File: config.mk
export PLATFORM = ihp-sg13g2
export DESIGN_NAME = image_mode_sequencer_flat
export DESIGN_NICKNAME = d
export VERILOG_FILES = /design/src/rtl/image_mode_sequencer_pkg.sv /design/src/rtl/image_mode_sequencer_if.sv /design/src/rtl/image_mode_sequencer_key_conditioner.sv /design/src/rtl/image_mode_sequencer.sv /design/src/flat_wrapper.sv
export SDC_FILE = /design/constraint.sdc
export NUM_CORES = 1
export LEC_CHECK = 0
export ABC_AREA = 1
export BUFFER_PORTS_ARGS = -buffer_cell sg13g2_buf_2
export CORE_MARGIN = 24
export CORE_UTILIZATION = 45
export CTS_BUF_LIST = sg13g2_buf_4 sg13g2_buf_8
export DETAILED_ROUTE_END_ITERATION = 10
export GPL_TIMING_DRIVEN = 0
export HOLD_SLACK_MARGIN = 0.03
export PLACE_DENSITY = 0.67
export SLEW_MARGIN = 20
export SYNTH_ARGS = -nofsm -noshare
export SYNTH_HDL_FRONTEND = slang
export SYNTH_SLANG_ARGS = --single-unit
File: constraint.sdc
create_clock -name iCLK -period 1.54 [get_ports iCLK]
set_input_delay 0.077 -clock iCLK [delete_from_list [all_inputs] [get_ports iCLK]]
set_output_delay 0.077 -clock iCLK [all_outputs]
set_load 0.005 [all_outputs]
File: src/rtl/image_mode_sequencer_pkg.sv
// Shared types for the image mode sequencer: pipeline modes, sequencer states
// and the mode-to-pipeline-control mapping.
package img_ctrl_pkg;

    typedef enum logic [1:0] {
        MODE_GRAY  = 2'd0,
        MODE_HEDGE = 2'd1,
        MODE_VEDGE = 2'd2
    } mode_e;

    typedef enum logic [1:0] {
        RUN   = 2'd0,
        PEND  = 2'd1,
        FLUSH = 2'd2
    } seq_state_e;

    // Plain-vector state codes so the state register stays a logic vector.
    localparam logic [1:0] ST_RUN   = RUN;
    localparam logic [1:0] ST_PEND  = PEND;
    localparam logic [1:0] ST_FLUSH = FLUSH;

    localparam logic [1:0] SW_ILLEGAL = 2'd3;

    // Returns {grayscale_cs, h_edgeDetect}.
    function automatic logic [1:0] mode_to_ctrl(input mode_e mode);
        case (mode)
            MODE_HEDGE: return 2'b11;
            MODE_VEDGE: return 2'b10;
            default:    return 2'b00;
        endcase
    endfunction

endpackage

File: src/rtl/image_mode_sequencer_if.sv
// Camera timing, user controls and pipeline mode outputs of the image mode sequencer.
interface image_mode_sequencer_if #(
    parameter int FRAME_CNT_W = 16
);
    logic                   iFVAL;
    logic                   iLVAL;
    logic [1:0]             iSW_mode;
    logic                   iKEY_apply;
    logic                   grayscale_cs;
    logic                   h_edgeDetect;
    logic                   oBlank;
    logic                   oBusy;
    logic                   oReq_err;
    logic [FRAME_CNT_W-1:0] oFrame_cnt;

    modport master (
        output iFVAL, iLVAL, iSW_mode, iKEY_apply,
        input  grayscale_cs, h_edgeDetect, oBlank, oBusy, oReq_err, oFrame_cnt
    );

    modport slave (
        input  iFVAL, iLVAL, iSW_mode, iKEY_apply,
        output grayscale_cs, h_edgeDetect, oBlank, oBusy, oReq_err, oFrame_cnt
    );
endinterface

File: src/rtl/image_mode_sequencer_key_conditioner.sv
// Turns the asynchronous active-low apply key into a one-cycle press pulse.
// Define KEY_DEBOUNCE_EN to require DEBOUNCE_CYCLES stable-low cycles per press.
module key_conditioner #(
    parameter int DEBOUNCE_CYCLES = 50000
) (
    input  logic clk,
    input  logic rst,
    input  logic key_n,
    output logic press
);

    logic sync1_q;
    logic sync2_q;
    logic press_q;
    logic press_d;

    always_ff @(posedge clk) begin
        if (rst) begin
            sync1_q <= 1'b1;
            sync2_q <= 1'b1;
            press_q <= 1'b0;
        end else begin
            sync1_q <= key_n;
            sync2_q <= sync1_q;
            press_q <= press_d;
        end
    end

`ifdef KEY_DEBOUNCE_EN
    localparam int CNT_W = $clog2(DEBOUNCE_CYCLES + 1);
    localparam logic [CNT_W-1:0] CNT_LAST = CNT_W'(DEBOUNCE_CYCLES - 1);

    logic [CNT_W-1:0] cnt_q;
    logic [CNT_W-1:0] cnt_d;
    logic             armed_q;
    logic             armed_d;

    // One pulse on the last of DEBOUNCE_CYCLES low cycles; re-armed only by a release.
    always_comb begin
        cnt_d   = cnt_q;
        armed_d = armed_q;
        press_d = 1'b0;
        if (sync2_q) begin
            cnt_d   = '0;
            armed_d = 1'b1;
        end else if (armed_q) begin
            if (cnt_q == CNT_LAST) begin
                press_d = 1'b1;
                armed_d = 1'b0;
            end else begin
                cnt_d = cnt_q + CNT_W'(1);
            end
        end
    end

    always_ff @(posedge clk) begin
        if (rst) begin
            cnt_q   <= '0;
            armed_q <= 1'b1;
        end else begin
            cnt_q   <= cnt_d;
            armed_q <= armed_d;
        end
    end
`else
    logic prev_q;

    always_comb begin
        press_d = prev_q & ~sync2_q;
    end

    always_ff @(posedge clk) begin
        if (rst) begin
            prev_q <= 1'b1;
        end else begin
            prev_q <= sync2_q;
        end
    end

    // DEBOUNCE_CYCLES has no effect without the debounce counter.
    if (DEBOUNCE_CYCLES < 1) begin : g_debounce_unused
    end
`endif

    assign press = press_q;

endmodule

File: src/rtl/image_mode_sequencer.sv
// Frame-synchronous mode sequencer for the grayscale/Sobel pipeline.
// Build option KEY_DEBOUNCE_EN enables the apply-key debounce in key_conditioner.
module image_mode_sequencer
    import img_ctrl_pkg::*;
#(
    parameter int FLUSH_LINES     = 2,
    parameter int DEBOUNCE_CYCLES = 50000,
    parameter int FRAME_CNT_W     = 16
) (
    input  logic                  iCLK,
    input  logic                  iRST,
    image_mode_sequencer_if.slave bus
);

    localparam logic [3:0] LAST_LINE = 4'(FLUSH_LINES - 1);

    logic                   press;
    logic                   fval_q, fval_prev_q;
    logic                   lval_q, lval_prev_q;
    logic                   frame_start, line_end;
    logic                   req_legal;
    mode_e                  req_mode;

    logic [1:0]             state_q, state_d;
    mode_e                  active_q, active_d;
    mode_e                  pend_q, pend_d;
    logic                   pend_vld_q, pend_vld_d;
    logic [3:0]             line_cnt_q, line_cnt_d;
    logic [FRAME_CNT_W-1:0] frame_cnt_q, frame_cnt_d;
    logic [1:0]             ctrl_q, ctrl_d;
    logic                   blank_q, blank_d;
    logic                   busy_q, busy_d;
    logic                   req_err_q, req_err_d;

    key_conditioner #(
        .DEBOUNCE_CYCLES(DEBOUNCE_CYCLES)
    ) u_key_conditioner (
        .clk   (iCLK),
        .rst   (iRST),
        .key_n (bus.iKEY_apply),
        .press (press)
    );

    always_comb begin
        frame_start = fval_q & ~fval_prev_q;
        line_end    = lval_prev_q & ~lval_q;
        req_legal   = press & (bus.iSW_mode != SW_ILLEGAL);
        req_mode    = mode_e'(bus.iSW_mode);
    end

    // A commit always takes the pending value held before any same-cycle press.
    always_comb begin
        state_d     = state_q;
        active_d    = active_q;
        pend_d      = pend_q;
        pend_vld_d  = pend_vld_q;
        line_cnt_d  = line_cnt_q;
        frame_cnt_d = frame_start ? frame_cnt_q + FRAME_CNT_W'(1) : frame_cnt_q;
        req_err_d   = press & (bus.iSW_mode == SW_ILLEGAL);

        case (state_q)
            ST_RUN: begin
                if (req_legal && (req_mode != active_q)) begin
                    pend_d  = req_mode;
                    state_d = ST_PEND;
                end
            end
            ST_PEND: begin
                if (frame_start) begin
                    active_d   = pend_q;
                    line_cnt_d = '0;
                    state_d    = ST_FLUSH;
                    pend_vld_d = req_legal;
                    if (req_legal) begin
                        pend_d = req_mode;
                    end
                end else if (req_legal) begin
                    if (req_mode == active_q) begin
                        state_d = ST_RUN;
                    end else begin
                        pend_d = req_mode;
                    end
                end
            end
            ST_FLUSH: begin
                if (req_legal) begin
                    pend_d     = req_mode;
                    pend_vld_d = 1'b1;
                end
                if (frame_start) begin
                    line_cnt_d = '0;
                    if (pend_vld_q) begin
                        active_d   = pend_q;
                        pend_vld_d = req_legal;
                    end
                end else if (line_end) begin
                    if (line_cnt_q == LAST_LINE) begin
                        state_d    = (pend_vld_q || req_legal) ? ST_PEND : ST_RUN;
                        pend_vld_d = 1'b0;
                    end else if (line_cnt_q != 4'hF) begin
                        line_cnt_d = line_cnt_q + 4'd1;
                    end
                end
            end
            default: begin
                state_d = ST_FLUSH;
            end
        endcase

        ctrl_d  = mode_to_ctrl(active_d);
        blank_d = (state_d == ST_FLUSH);
        busy_d  = (state_d != ST_RUN);
    end

    always_ff @(posedge iCLK) begin
        if (iRST) begin
            fval_q      <= 1'b0;
            fval_prev_q <= 1'b0;
            lval_q      <= 1'b0;
            lval_prev_q <= 1'b0;
            state_q     <= ST_FLUSH;
            active_q    <= MODE_GRAY;
            pend_q      <= MODE_GRAY;
            pend_vld_q  <= 1'b0;
            line_cnt_q  <= '0;
            frame_cnt_q <= '0;
            ctrl_q      <= 2'b00;
            blank_q     <= 1'b1;
            busy_q      <= 1'b1;
            req_err_q   <= 1'b0;
        end else begin
            fval_q      <= bus.iFVAL;
            fval_prev_q <= fval_q;
            lval_q      <= bus.iLVAL;
            lval_prev_q <= lval_q;
            state_q     <= state_d;
            active_q    <= active_d;
            pend_q      <= pend_d;
            pend_vld_q  <= pend_vld_d;
            line_cnt_q  <= line_cnt_d;
            frame_cnt_q <= frame_cnt_d;
            ctrl_q      <= ctrl_d;
            blank_q     <= blank_d;
            busy_q      <= busy_d;
            req_err_q   <= req_err_d;
        end
    end

    assign bus.grayscale_cs = ctrl_q[1];
    assign bus.h_edgeDetect = ctrl_q[0];
    assign bus.oBlank       = blank_q;
    assign bus.oBusy        = busy_q;
    assign bus.oReq_err     = req_err_q;
    assign bus.oFrame_cnt   = frame_cnt_q;

endmodule

File: src/flat_wrapper.sv
// flat-port wrapper written by rule: the top's interface ports become plain ports
module image_mode_sequencer_flat import img_ctrl_pkg::*;
#(
    parameter int FLUSH_LINES     = 2,
    parameter int DEBOUNCE_CYCLES = 50000,
    parameter int FRAME_CNT_W     = 16
)
  (iCLK, iRST, bus_iFVAL, bus_iLVAL, bus_iSW_mode, bus_iKEY_apply, bus_grayscale_cs, bus_h_edgeDetect, bus_oBlank, bus_oBusy, bus_oReq_err, bus_oFrame_cnt);
  image_mode_sequencer_if #(.FRAME_CNT_W(FRAME_CNT_W)) bus_i ();
  input  logic iCLK;
  input  logic iRST;
  input wire logic [$bits(bus_i.iFVAL)-1:0] bus_iFVAL;
  input wire logic [$bits(bus_i.iLVAL)-1:0] bus_iLVAL;
  input wire logic [$bits(bus_i.iSW_mode)-1:0] bus_iSW_mode;
  input wire logic [$bits(bus_i.iKEY_apply)-1:0] bus_iKEY_apply;
  output wire logic [$bits(bus_i.grayscale_cs)-1:0] bus_grayscale_cs;
  output wire logic [$bits(bus_i.h_edgeDetect)-1:0] bus_h_edgeDetect;
  output wire logic [$bits(bus_i.oBlank)-1:0] bus_oBlank;
  output wire logic [$bits(bus_i.oBusy)-1:0] bus_oBusy;
  output wire logic [$bits(bus_i.oReq_err)-1:0] bus_oReq_err;
  output wire logic [$bits(bus_i.oFrame_cnt)-1:0] bus_oFrame_cnt;
  assign bus_i.iFVAL = bus_iFVAL;
  assign bus_i.iLVAL = bus_iLVAL;
  assign bus_i.iSW_mode = bus_iSW_mode;
  assign bus_i.iKEY_apply = bus_iKEY_apply;
  assign bus_grayscale_cs = bus_i.grayscale_cs;
  assign bus_h_edgeDetect = bus_i.h_edgeDetect;
  assign bus_oBlank = bus_i.oBlank;
  assign bus_oBusy = bus_i.oBusy;
  assign bus_oReq_err = bus_i.oReq_err;
  assign bus_oFrame_cnt = bus_i.oFrame_cnt;
  image_mode_sequencer #(.FLUSH_LINES(FLUSH_LINES), .DEBOUNCE_CYCLES(DEBOUNCE_CYCLES), .FRAME_CNT_W(FRAME_CNT_W)) u_core (.iCLK(iCLK), .iRST(iRST), .bus(bus_i));
endmodule
==> run metrics, run 1 <==
Area growth syn-to-layout=26.9%; Critical Path RT=between 1.5 and 2 ns; Hold EP=u_core.u_key_conditioner.press; Cell Area, Synth=~3200 um2; max-fanout violation count=0; die area=17600 um2; Post-Place Setup Slack=approximately 0.041 ns; Mapped Avg Cell Area=16.2 um2; Worst-path clk slew=approximately 0.040 ns; clock latency on the worst-skew pair=0.22 ns; initial DRC count=between 60 and 70; crit path kind=flop to flop; largest net degree at the start of global routing=9; worst-path maximum fanout=4; initial antenna violation count=0; I/O Pins=28; hold path cells=1; Hold WC Path Type=flop to flop; status=completed; Metal4 WL=~90 um; gr usage total=0.0412; row count=21; Worst Tran Pin Value=~0.21 ns; CTS tree=built; H-tree depth=3; launching point of the worst reg2reg path=u_core.bus.oFrame_cnt[0]; Setup crit end kind=flop; register area share after synthesis=0.590; Slew HR=0.915; fin crit period=about 1.4 ns; Final WS setup=approximately 0.12 ns; R2R Path End=u_core.bus.oFrame_cnt[15]; Vias/cell=~4.8; vias=1430; Clock Path Buffers=2; Max-Cap Viols=0; CTS buffer count=9; number of clock sinks=39; leak pwr=around 180 nW; Synth Warn #=1; Routed WL=~5.1 mm; GPL Wtd Cong=~0.48; WHS=0.258 ns; Power Density=around 460 nW/um2; final non-filler cell total=297; Final TNS setup=0 ns; register-to-register setup slack=0.12 ns; PortBufs=26; Max Slew Vio Count=0; aggregate global routing overflow=0; wire per inst=approximately 17 um; NumNets Final=305; n_taps=0; RSZ-0062 raised after global routing=no; endpoints failing setup=0; Fin. Hold Viols=0; DIE WIDTH=around 130 um; FF+latch count, synth=39; share of layout cells above drive strength 1=0.152; initial core utilization=0.483; Synth Instances=200; Cell variety after synth=23; DRC viols=0; vias in the first global route=1405; ant diodes=0; VDD IR max=around 5.3 mV; dpl cells=around 270; Worst Setup Start Kind=flop; Final Cycle Share=0.921; antenna-violating nets left=0; Die H=between 100 and 150 um; crit path DAT=approximately 1.5 ns; post-DP HPWL=3.84 mm; Final Skew=approximately 0.0033 ns; Reg2Reg Depth=10; Post-CTS Resized=0; clk root buf=buf_4; core area=approximately 6700 um2; Util after Layout=0.613; Metal3 Wirelength=~2.2 mm; f_max=just over 700 MHz; hold path startpoint=u_core.u_key_conditioner.prev_q; CP Launch Point=u_core.bus.oFrame_cnt[0]; wire length of the first global-routing pass=around 8.0 mm; Routed Metal2 length=roughly 2.8 mm; most frequent cells in the layout=dfrbpq_1, tiehi, nor2_1; drt pass-1 iters=4
## synthesized netlist by cell type (all sizes together)
library cell	n	area share
nand2	21	0.049
xnor2	1	0.0045
nor2b	9	0.026
tiehi	1	0.0022
nor4	2	0.0067
inv	26	0.045
a21oi	11	0.031
buf	3	0.0067
nand2b	8	0.024
nor3	21	0.066
nor2	35	0.080
o21ai	8	0.022
nand4	3	0.010
xor2	1	0.0045
nand3	9	0.025
a22oi	2	0.0067
dfrbpq	39	0.59
## metrics by stage
stage / cell area (um2) / power [mW]
2_1_floorplan: 3510 / 1.44
3_3_place_gp: 3750 / 1.46
3_5_place_dp: 3780 / 1.46
4_1_cts: 4000 / 1.90
5_1_grt: 4110 / 1.97
6_report: 4110 / 1.89
## cell families (layout without fill, tap and decap cells)
kind of cell	count (synthesis)	in the layout	synth area share
other	1	39	0.00224
xor gates and xnor gates	2	2	0.00896
DFF	39	39	0.590
AOI/OAI and AO/OA	21	21	0.0599
buffers and inverters	29	88	0.0521
and+or+nand+nor	108	108	0.287
## how the worst max path moves through the flow
| stage | slack, ns | endpoint |
|---|---|---|
| after detailed placement | 0.04 | u_core.bus.oFrame_cnt[15] |
| after CTS | 0.01 | u_core.bus.oFrame_cnt[15] |
| after floorplan | 0.26 | u_core.bus.oFrame_cnt[15] |
| after global placement | 0.04 | u_core.bus.oFrame_cnt[15] |
| after global routing | 0.0001 | u_core.bus.oFrame_cnt[15] |
| final | 0.12 | u_core.bus.oFrame_cnt[15] |
## layer usage
metal / vias to the layer above / track usage / share of wire
Metal1: 833 / - / -
Metal2: 570 / 0.0974 / 0.55
Metal3: 24 / 0.0702 / 0.43
Metal4: 3 / 0 / 0.018
Metal5: - / 0 / 0.0018
## power by group
part | internal, mW | switching (mW) | total, mW
logic | 0.0340 | 0.0472 | 0.0812
registers | 1.37 | 0.00624 | 1.38
clock network | 0.216 | 0.214 | 0.429
total | 1.62 | 0.267 | 1.89
## repair_timing
action                                  in CTS  in global routing
hold buffers                                 5                  1
endpoints found under the hold margin        6                  1
setup buffers                                0                 13
endpoints found under the setup margin       0                  2
## registers in the layout, indices dropped and copies added, names as in the netlist
| name | cells |
|---|---|
| u_core.u_key_conditioner.sync1_q | 1 |
| u_core.state_q | 2 |
| u_core.ctrl_q | 2 |
| u_core.fval_prev_q | 1 |
| u_core.fval_q | 1 |
| u_core.lval_q | 1 |
| u_core.u_key_conditioner.prev_q | 1 |
| u_core.pend_q | 2 |
| u_core.pend_vld_q | 1 |
| u_core.active_q | 2 |
| u_core.lval_prev_q | 1 |
| u_core.bus.oReq_err | 1 |
| u_core.bus.oFrame_cnt | 16 |
| u_core.bus.oBusy | 1 |
| u_core.u_key_conditioner.press | 1 |
| u_core.line_cnt_q | 4 |
| u_core.u_key_conditioner.sync2_q | 1 |
## area by class of cell
| class | instances | area, um2 |
|---|---|---|
| Buffer | 3 | 21.8 |
| Clock buffer | 9 | 131 |
| Clock inverter | 1 | 5.44 |
| Fill cell | 373 | 2600 |
| Inverter | 26 | 147 |
| Multi-Input combinational cell | 131 | 1150 |
| Sequential cell | 39 | 1910 |
| Tie cell | 39 | 283 |
| Timing Repair Buffer | 49 | 459 |
## critical path, cell delays in order (launching register included)
cell and delay, ns:
dfrbpq_1 0.22, nand2_2 0.08, nor3_2 0.09, nand4_1 0.13
buf_2 0.12, nor3_2 0.12, nand4_1 0.17, nor3_2 0.18
nand2_2 0.08, nand2b_2 0.03, nor2b_2 0.09
Note: power is estimated with default switching activity, not from simulation.
==> run 2: changes to the inputs <==
--- a/config.mk
+++ b/config.mk
@@ -7,13 +7,15 @@
 export LEC_CHECK = 0
 export ABC_AREA = 1
 export BUFFER_PORTS_ARGS = -buffer_cell sg13g2_buf_2
+export CELL_PAD_IN_SITES_DETAIL_PLACEMENT = 2
+export CELL_PAD_IN_SITES_GLOBAL_PLACEMENT = 2
 export CORE_MARGIN = 24
-export CORE_UTILIZATION = 45
+export CORE_UTILIZATION = 38
 export CTS_BUF_LIST = sg13g2_buf_4 sg13g2_buf_8
 export DETAILED_ROUTE_END_ITERATION = 10
 export GPL_TIMING_DRIVEN = 0
 export HOLD_SLACK_MARGIN = 0.03
-export PLACE_DENSITY = 0.67
+export PLACE_DENSITY_LB_ADDON = 0.1
 export SLEW_MARGIN = 20
 export SYNTH_ARGS = -nofsm -noshare
 export SYNTH_HDL_FRONTEND = slang
==> constraint.sdc (replaced) <==
create_clock -name iCLK -period 1.45 [get_ports iCLK]
set_input_delay 0.0725 -clock iCLK [delete_from_list [all_inputs] [get_ports iCLK]]
set_output_delay 0.0725 -clock iCLK [all_outputs]
set_load 0.005 [all_outputs]
==> run 2 against run 1 <==
  * Sequential power rose by 7%
  * Clock power rose by 10%
  * Global-route usage up 0.87 points
  * Die area increased by 12%
  * Routed wire length up 38%
  * Fmax up 1.1%
  * Clock skew rose by 0.0035 ns
  * Register-to-register slack worse by 0.07 ns
  * First-iteration DRC count up 33%
  * Flip-flop and latch count unchanged
==> run metrics, run 2 (synthesized netlist as in run 1, its figures left out) <==
RSZ-0062 raised after global routing=yes; register share of total power=0.722 (-0.008); combinational share of power=0.045 (+0.002); Power Density=490 nW/um2 (+6.5%); DIE WIDTH=140 um (+5.6%); switching part of the total power=0.150 (+0.00926); ant diodes=0 (unchanged); clock group share of total power=0.233 (+0.006); worst-path maximum fanout=4 (unchanged); fill cell count=535 (+43%); Max-Cap Viols=0 (unchanged); Multi-input gate area=1180 um2 (+2.7%); H-tree depth=3 (unchanged); NetSw=0.305 mW (+14%); Metal4 WL=68 um (-26%); gr usage total=0.0499 (+0.00874); CTS tree=built; initial DRC count=89 (+33%); Worst Tran Pin Value=0.235 ns (+0.0230 ns); Final Skew=0.00682 ns (+0.00353 ns); CTS buffer count=9 (unchanged); leak pwr=249 nW (+41%); Routed WL=7.02 mm (+38%); Hold WC Path Type=input port to flop; wire per inst=23.7 um (+38%); VDD IR max=5.84 mV (+10%); Max Slew Vio Count=0 (unchanged); crit path kind=flop to flop; vias in the first global route=1653 (+18%); Post-Place Setup Slack=-0.158 ns (-0.199 ns); largest net degree at the start of global routing=9 (unchanged); commonest non-fill, non-tap cell in the layout=tiehi; f_max=713 MHz (+1.1%); max-fanout violation count=0 (unchanged); die area=19700 um2 (+12%); fin crit period=1.40 ns (-0.0157 ns); Worst-path clk slew=0.04 ns (about the same); Fin. Hold Viols=0 (unchanged); Final WS setup=0.0467 ns (-0.0743 ns); crit path DAT=1.51 ns (about the same); n_taps=0 (unchanged); status=completed; initial antenna violation count=0 (unchanged); final non-filler cell total=296 (-0.34%); CP dominant cell by count=nor3_2; antenna-violating nets left=0 (unchanged); clock latency on the worst-skew pair=0.23 ns (about the same); vias=1513 (+5.8%); Routed Metal2 length=4.18 mm (+49%); dpl cells=268 (unchanged); drt pass-1 iters=4 (unchanged); Metal3 Wirelength=2.78 mm (+26%); initial core utilization=0.404 (-0.0787); Worst Setup Start Kind=flop; FF+latch area=1920 um2 (+0.38%); Area growth syn-to-layout=27.9%; aggregate global routing overflow=0 (unchanged); Setup crit end kind=flop; Slowest-stage cell, CP=dfrbpq_2; core area=8010 um2 (+19%); row count=23 (+9.5%); clk root buf=buf_4; Final Cycle Share=0.968 (+0.0464); endpoints failing setup=0 (unchanged); internal power=1.72 mW (+6.2%); Largest register FFs=16 (unchanged); Critical Path RT=1.56 ns (-0.09 ns); cell breakdown of the critical path=nand2_2 -> nor3_2 -> nand4_1 -> nor3_2 -> nand4_1 -> buf_2 -> nor3_2 -> nand2_2 -> nand2b_2 -> nor2b_2; GPL Wtd Cong=0.494 (+3.1%); post-DP HPWL=5.07 mm (+32%); share of layout cells above drive strength 1=0.182 (+0.0309); NumNets Final=304 (-0.33%); Die H=140 um (+5.6%); Slew HR=0.906 (-0.00917); I/O Pins=28 (unchanged); number of clock sinks=39 (unchanged); Vias/cell=5.11 (+6.2%); DRC viols=0 (unchanged); max incr delay on CP=0.20 ns (-0.02 ns); Clock Path Buffers=2 (unchanged); PortBufs=26 (unchanged); most frequent cells in the layout=tiehi, dfrbpq_1, nor2_1; wire length of the first global-routing pass=10.7 mm (+35%)
[run 2: timing repair]
item                                   4_1_cts  5_1_grt
pin swaps                                    8       12
gates resized for setup                      4        5
cloned                                       0        0
endpoints found under the hold margin        4        1
hold buffers                                 4        2
setup buffers                               11        3
setup endpoints to repair                    4        6
[run 2: power by group through the flow]
stage                     Sequential (mW)  Clock, mW  Combinational, mW
after detailed placement             1.48          0             0.0755
after global routing                 1.46      0.537              0.104
after floorplan                      1.48          0             0.0484
after global placement               1.48          0             0.0703
after CTS                            1.47      0.493             0.0859
final                                1.47      0.472             0.0908
[run 2: stage by stage]
stage	power, mW	TNS (ns)	hold slack (ns)	util	area (um2)
final	2.03	0	0.0969	0.517	4140
after global routing	2.11	-0.189	0.0887	0.517	4140
after CTS	2.04	-0.00223	0.0310	0.508	4070
after detailed placement	1.56	-0.279	0.228	0.472	3780
after global placement	1.55	-0.149	0.228	0.468	3750
after floorplan	1.53	0	0.157	-	3510
[run 2: final cells by class]
type	instances	share of cell area
clock inverters	1	0.00131
repair buffers	48	0.110
plain buffers	3	0.00526
multi-input cells	131	0.286
flip-flops and latches	39	0.463
inverters	26	0.0355
tie cells	39	0.0683
clock buffers	9	0.0315
[run 2: per-layer routing]
| layer | global-route usage | up-vias | share of wire |
|---|---|---|---|
| Metal5 | 0 | - | 0 |
| Metal4 | 0 | 0 | 0.0097 |
| Metal3 | 0.0719 | 8 | 0.40 |
| Metal2 | 0.135 | 675 | 0.59 |
| Metal1 | - | 830 | - |
[run 2: final timing paths]
check                           slack (ns)                            start  depth (start not counted)                              to
worst max-delay path                  0.05         u_core.bus.oFrame_cnt[1]                         10       u_core.bus.oFrame_cnt[15]
worst min-delay path                   0.1                  bus_iSW_mode[0]                          3                u_core.pend_q[0]
worst max register to register        0.05         u_core.bus.oFrame_cnt[1]                         10       u_core.bus.oFrame_cnt[15]
worst min register to register        0.27  u_core.u_key_conditioner.prev_q                          1  u_core.u_key_conditioner.press
[run 2: worst max-delay path: cells and delay by family, from the launching register on]
kind	cells	cell delay, ns
buffers and inverters	1	0.12
AND/OR/NAND/NOR	9	0.98
flip-flops	1	0.20
==> run 3: changes to the inputs <==
--- a/config.mk
+++ b/config.mk
@@ -10,8 +10,7 @@
 export CELL_PAD_IN_SITES_DETAIL_PLACEMENT = 2
 export CELL_PAD_IN_SITES_GLOBAL_PLACEMENT = 2
 export CORE_MARGIN = 24
-export CORE_UTILIZATION = 38
-export CTS_BUF_LIST = sg13g2_buf_4 sg13g2_buf_8
+export CORE_UTILIZATION = 37
 export DETAILED_ROUTE_END_ITERATION = 10
 export GPL_TIMING_DRIVEN = 0
 export HOLD_SLACK_MARGIN = 0.03
==> run 3 against run 2 <==
  * Non-clock buffer count is 2 lower
  * Routed wire length shrank 6.7%
  * Final area shrank 0.92%
  * Critical path type unchanged
  * Largest cell class unchanged
  * Largest power group unchanged
  * Highest routed layer is now Metal5
==> run metrics, run 3 (synthesized netlist as in run 1, its figures left out) <==
Critical Path RT=1.56 ns (about the same); wire length of the first global-routing pass=10.5 mm (-2.4%); WHS=0.0397 ns (-0.0572 ns); vias in the first global route=1694 (+2.5%); Multi-input gate area=1170 um2 (-0.92%); initial core utilization=0.383 (-0.0208); cell breakdown of the critical path=nand2_2 -> nor3_2 -> nand4_1 -> nor3_2 -> nand4_1 -> nor3_2 -> nand2_2 -> nand2b_2 -> nor2b_2; Clock Path Buffers=2 (unchanged); vias=1475 (-2.5%); post-DP HPWL=4.89 mm (-3.5%); initial antenna violation count=0 (unchanged); most frequent cells in the layout=tiehi, dfrbpq_1, nor2_1; Die H=142 um (+0.88%); fin crit period=1.34 ns (-0.0646 ns); VDD IR max=7.47 mV (+28%); CP dominant cell by count=nor3_2; I/O Pins=28 (unchanged); n_taps=0 (unchanged); share of layout cells above drive strength 1=0.177 (-0.00556); Area growth syn-to-layout=26.7%; Final Cycle Share=0.923 (-0.0446); DRC viols=0 (unchanged); Worst Tran Pin Value=0.232 ns (-0.00299 ns); endpoints failing setup=0 (unchanged); wire per inst=22.3 um (-6.1%); Largest register FFs=16 (unchanged); Final Skew=0.00737 ns (+0.000542 ns); largest net degree at the start of global routing=9 (unchanged); H-tree depth=3 (unchanged); clk root buf=buf_4; Slowest-stage cell, CP=dfrbpq_2; gr usage total=0.0478 (-0.00211); antenna-violating nets left=0 (unchanged); NumNets Final=302 (-0.66%); ant diodes=0 (unchanged); Metal3 Wirelength=2.71 mm (-2.5%); fill cell count=557 (+4.1%); FF+latch area=1920 um2 (unchanged); Worst Setup Start Kind=flop; status=completed; RSZ-0062 raised after global routing=yes; commonest non-fill, non-tap cell in the layout=tiehi; Vias/cell=5.02 (-1.8%); leak pwr=280 nW (+13%); Max-Cap Viols=0 (unchanged); drt pass-1 iters=4 (unchanged); Slew HR=0.907 (+0.00119); initial DRC count=73 (-18%); PortBufs=26 (unchanged); row count=24 (+4.3%); Metal4 WL=71 um (+4.4%); DIE WIDTH=142 um (+0.88%); Routed Metal2 length=3.75 mm (-10%); Power Density=494 nW/um2 (+0.89%); CTS buffer count=9 (unchanged); aggregate global routing overflow=0 (unchanged); CTS tree=built; GPL Wtd Cong=0.492 (-0.34%); f_max=747 MHz (+4.8%); final non-filler cell total=294 (-0.68%); clock latency on the worst-skew pair=0.23 ns (about the same); worst-path maximum fanout=4 (unchanged); Routed WL=6.55 mm (-6.7%); number of clock sinks=39 (unchanged); max incr delay on CP=0.20 ns (about the same); dpl cells=268 (unchanged); crit path DAT=1.45 ns (-0.06 ns); Worst-path clk slew=0.04 ns (about the same); Setup crit end kind=flop; Fin. Hold Viols=0 (unchanged); Hold WC Path Type=input port to flop; Max Slew Vio Count=0 (unchanged); die area=20000 um2 (+1.8%); crit path kind=flop to flop; core area=8450 um2 (+5.4%); Final TNS setup=0 ns (unchanged); max-fanout violation count=0 (unchanged)
## run 3: cell types whose count changed in the layout (fill, tap and decap cells not counted)
cell	delta
buf_2	-2
nor2_1	-2
nor2_2	+2
buf_1	+1
dlygate4sd3_1	-1
nor3_1	+1
nor3_2	-1
nor4_1	+1
nor4_2	-1
## run 3: metrics by stage
step                      total power [mW]  setup slack (ns)  cell area [um2]   util
after floorplan                       1.53             0.169             3510      -
after global placement                1.55            -0.141             3750  0.444
after detailed placement              1.56            -0.122             3780  0.447
after CTS                             2.05           0.00149             4050  0.479
after global routing                  2.12           -0.0389             4100  0.486
final                                 2.03             0.111             4100  0.486
## run 3: power breakdown
part           switching (mW)  total (mW)  internal, mW
Clock                   0.244       0.474         0.229
Combinational          0.0549      0.0884        0.0335
Sequential            0.00640        1.47          1.46
Total                   0.306        2.03          1.72
## run 3: layer usage
metal   global-route usage  vias up  part of all wire
Metal5                   0        -            0.0021
Metal4             0.00117        3             0.011
Metal3              0.0730       11              0.41
Metal2               0.123      634              0.57
Metal1                   -      827                 -
## run 3: worst max-delay path, delay by kind of cell, from the launching register on
| family | cells | cell delay (ns) |
|---|---|---|
| simple gates | 9 | 1.03 |
| flops | 1 | 0.20 |
## run 3: what timing repair did
action	in CTS	in global routing
setup buffers	7	6
resized for setup	1	7
setup endpoints to repair	3	6
hold buffers	5	0
pin swaps	5	8
hold endpoints to repair	5	0
## run 3: path summary, 6_finish.rpt
| check | start | endpoint | slack (ns) | cells after the start |
|---|---|---|---|---|
| max | u_core.bus.oFrame_cnt[0] | u_core.bus.oFrame_cnt[15] | 0.11 | 9 |
| min reg2reg | u_core.u_key_conditioner.prev_q | u_core.u_key_conditioner.press | 0.26 | 1 |
| min | bus_iSW_mode[0] | u_core.bus.oReq_err | 0.04 | 3 |
| max reg2reg | u_core.bus.oFrame_cnt[0] | u_core.bus.oFrame_cnt[15] | 0.11 | 9 |
## run 3: final cells by class
class,instances,share of cell area
Buffer,3,0.00531
Multi-Input combinational cell,131,0.286
Clock buffer,9,0.0318
Timing Repair Buffer,46,0.104
Tie cell,39,0.0690
Inverter,26,0.0358
Sequential cell,39,0.467
Clock inverter,1,0.00133
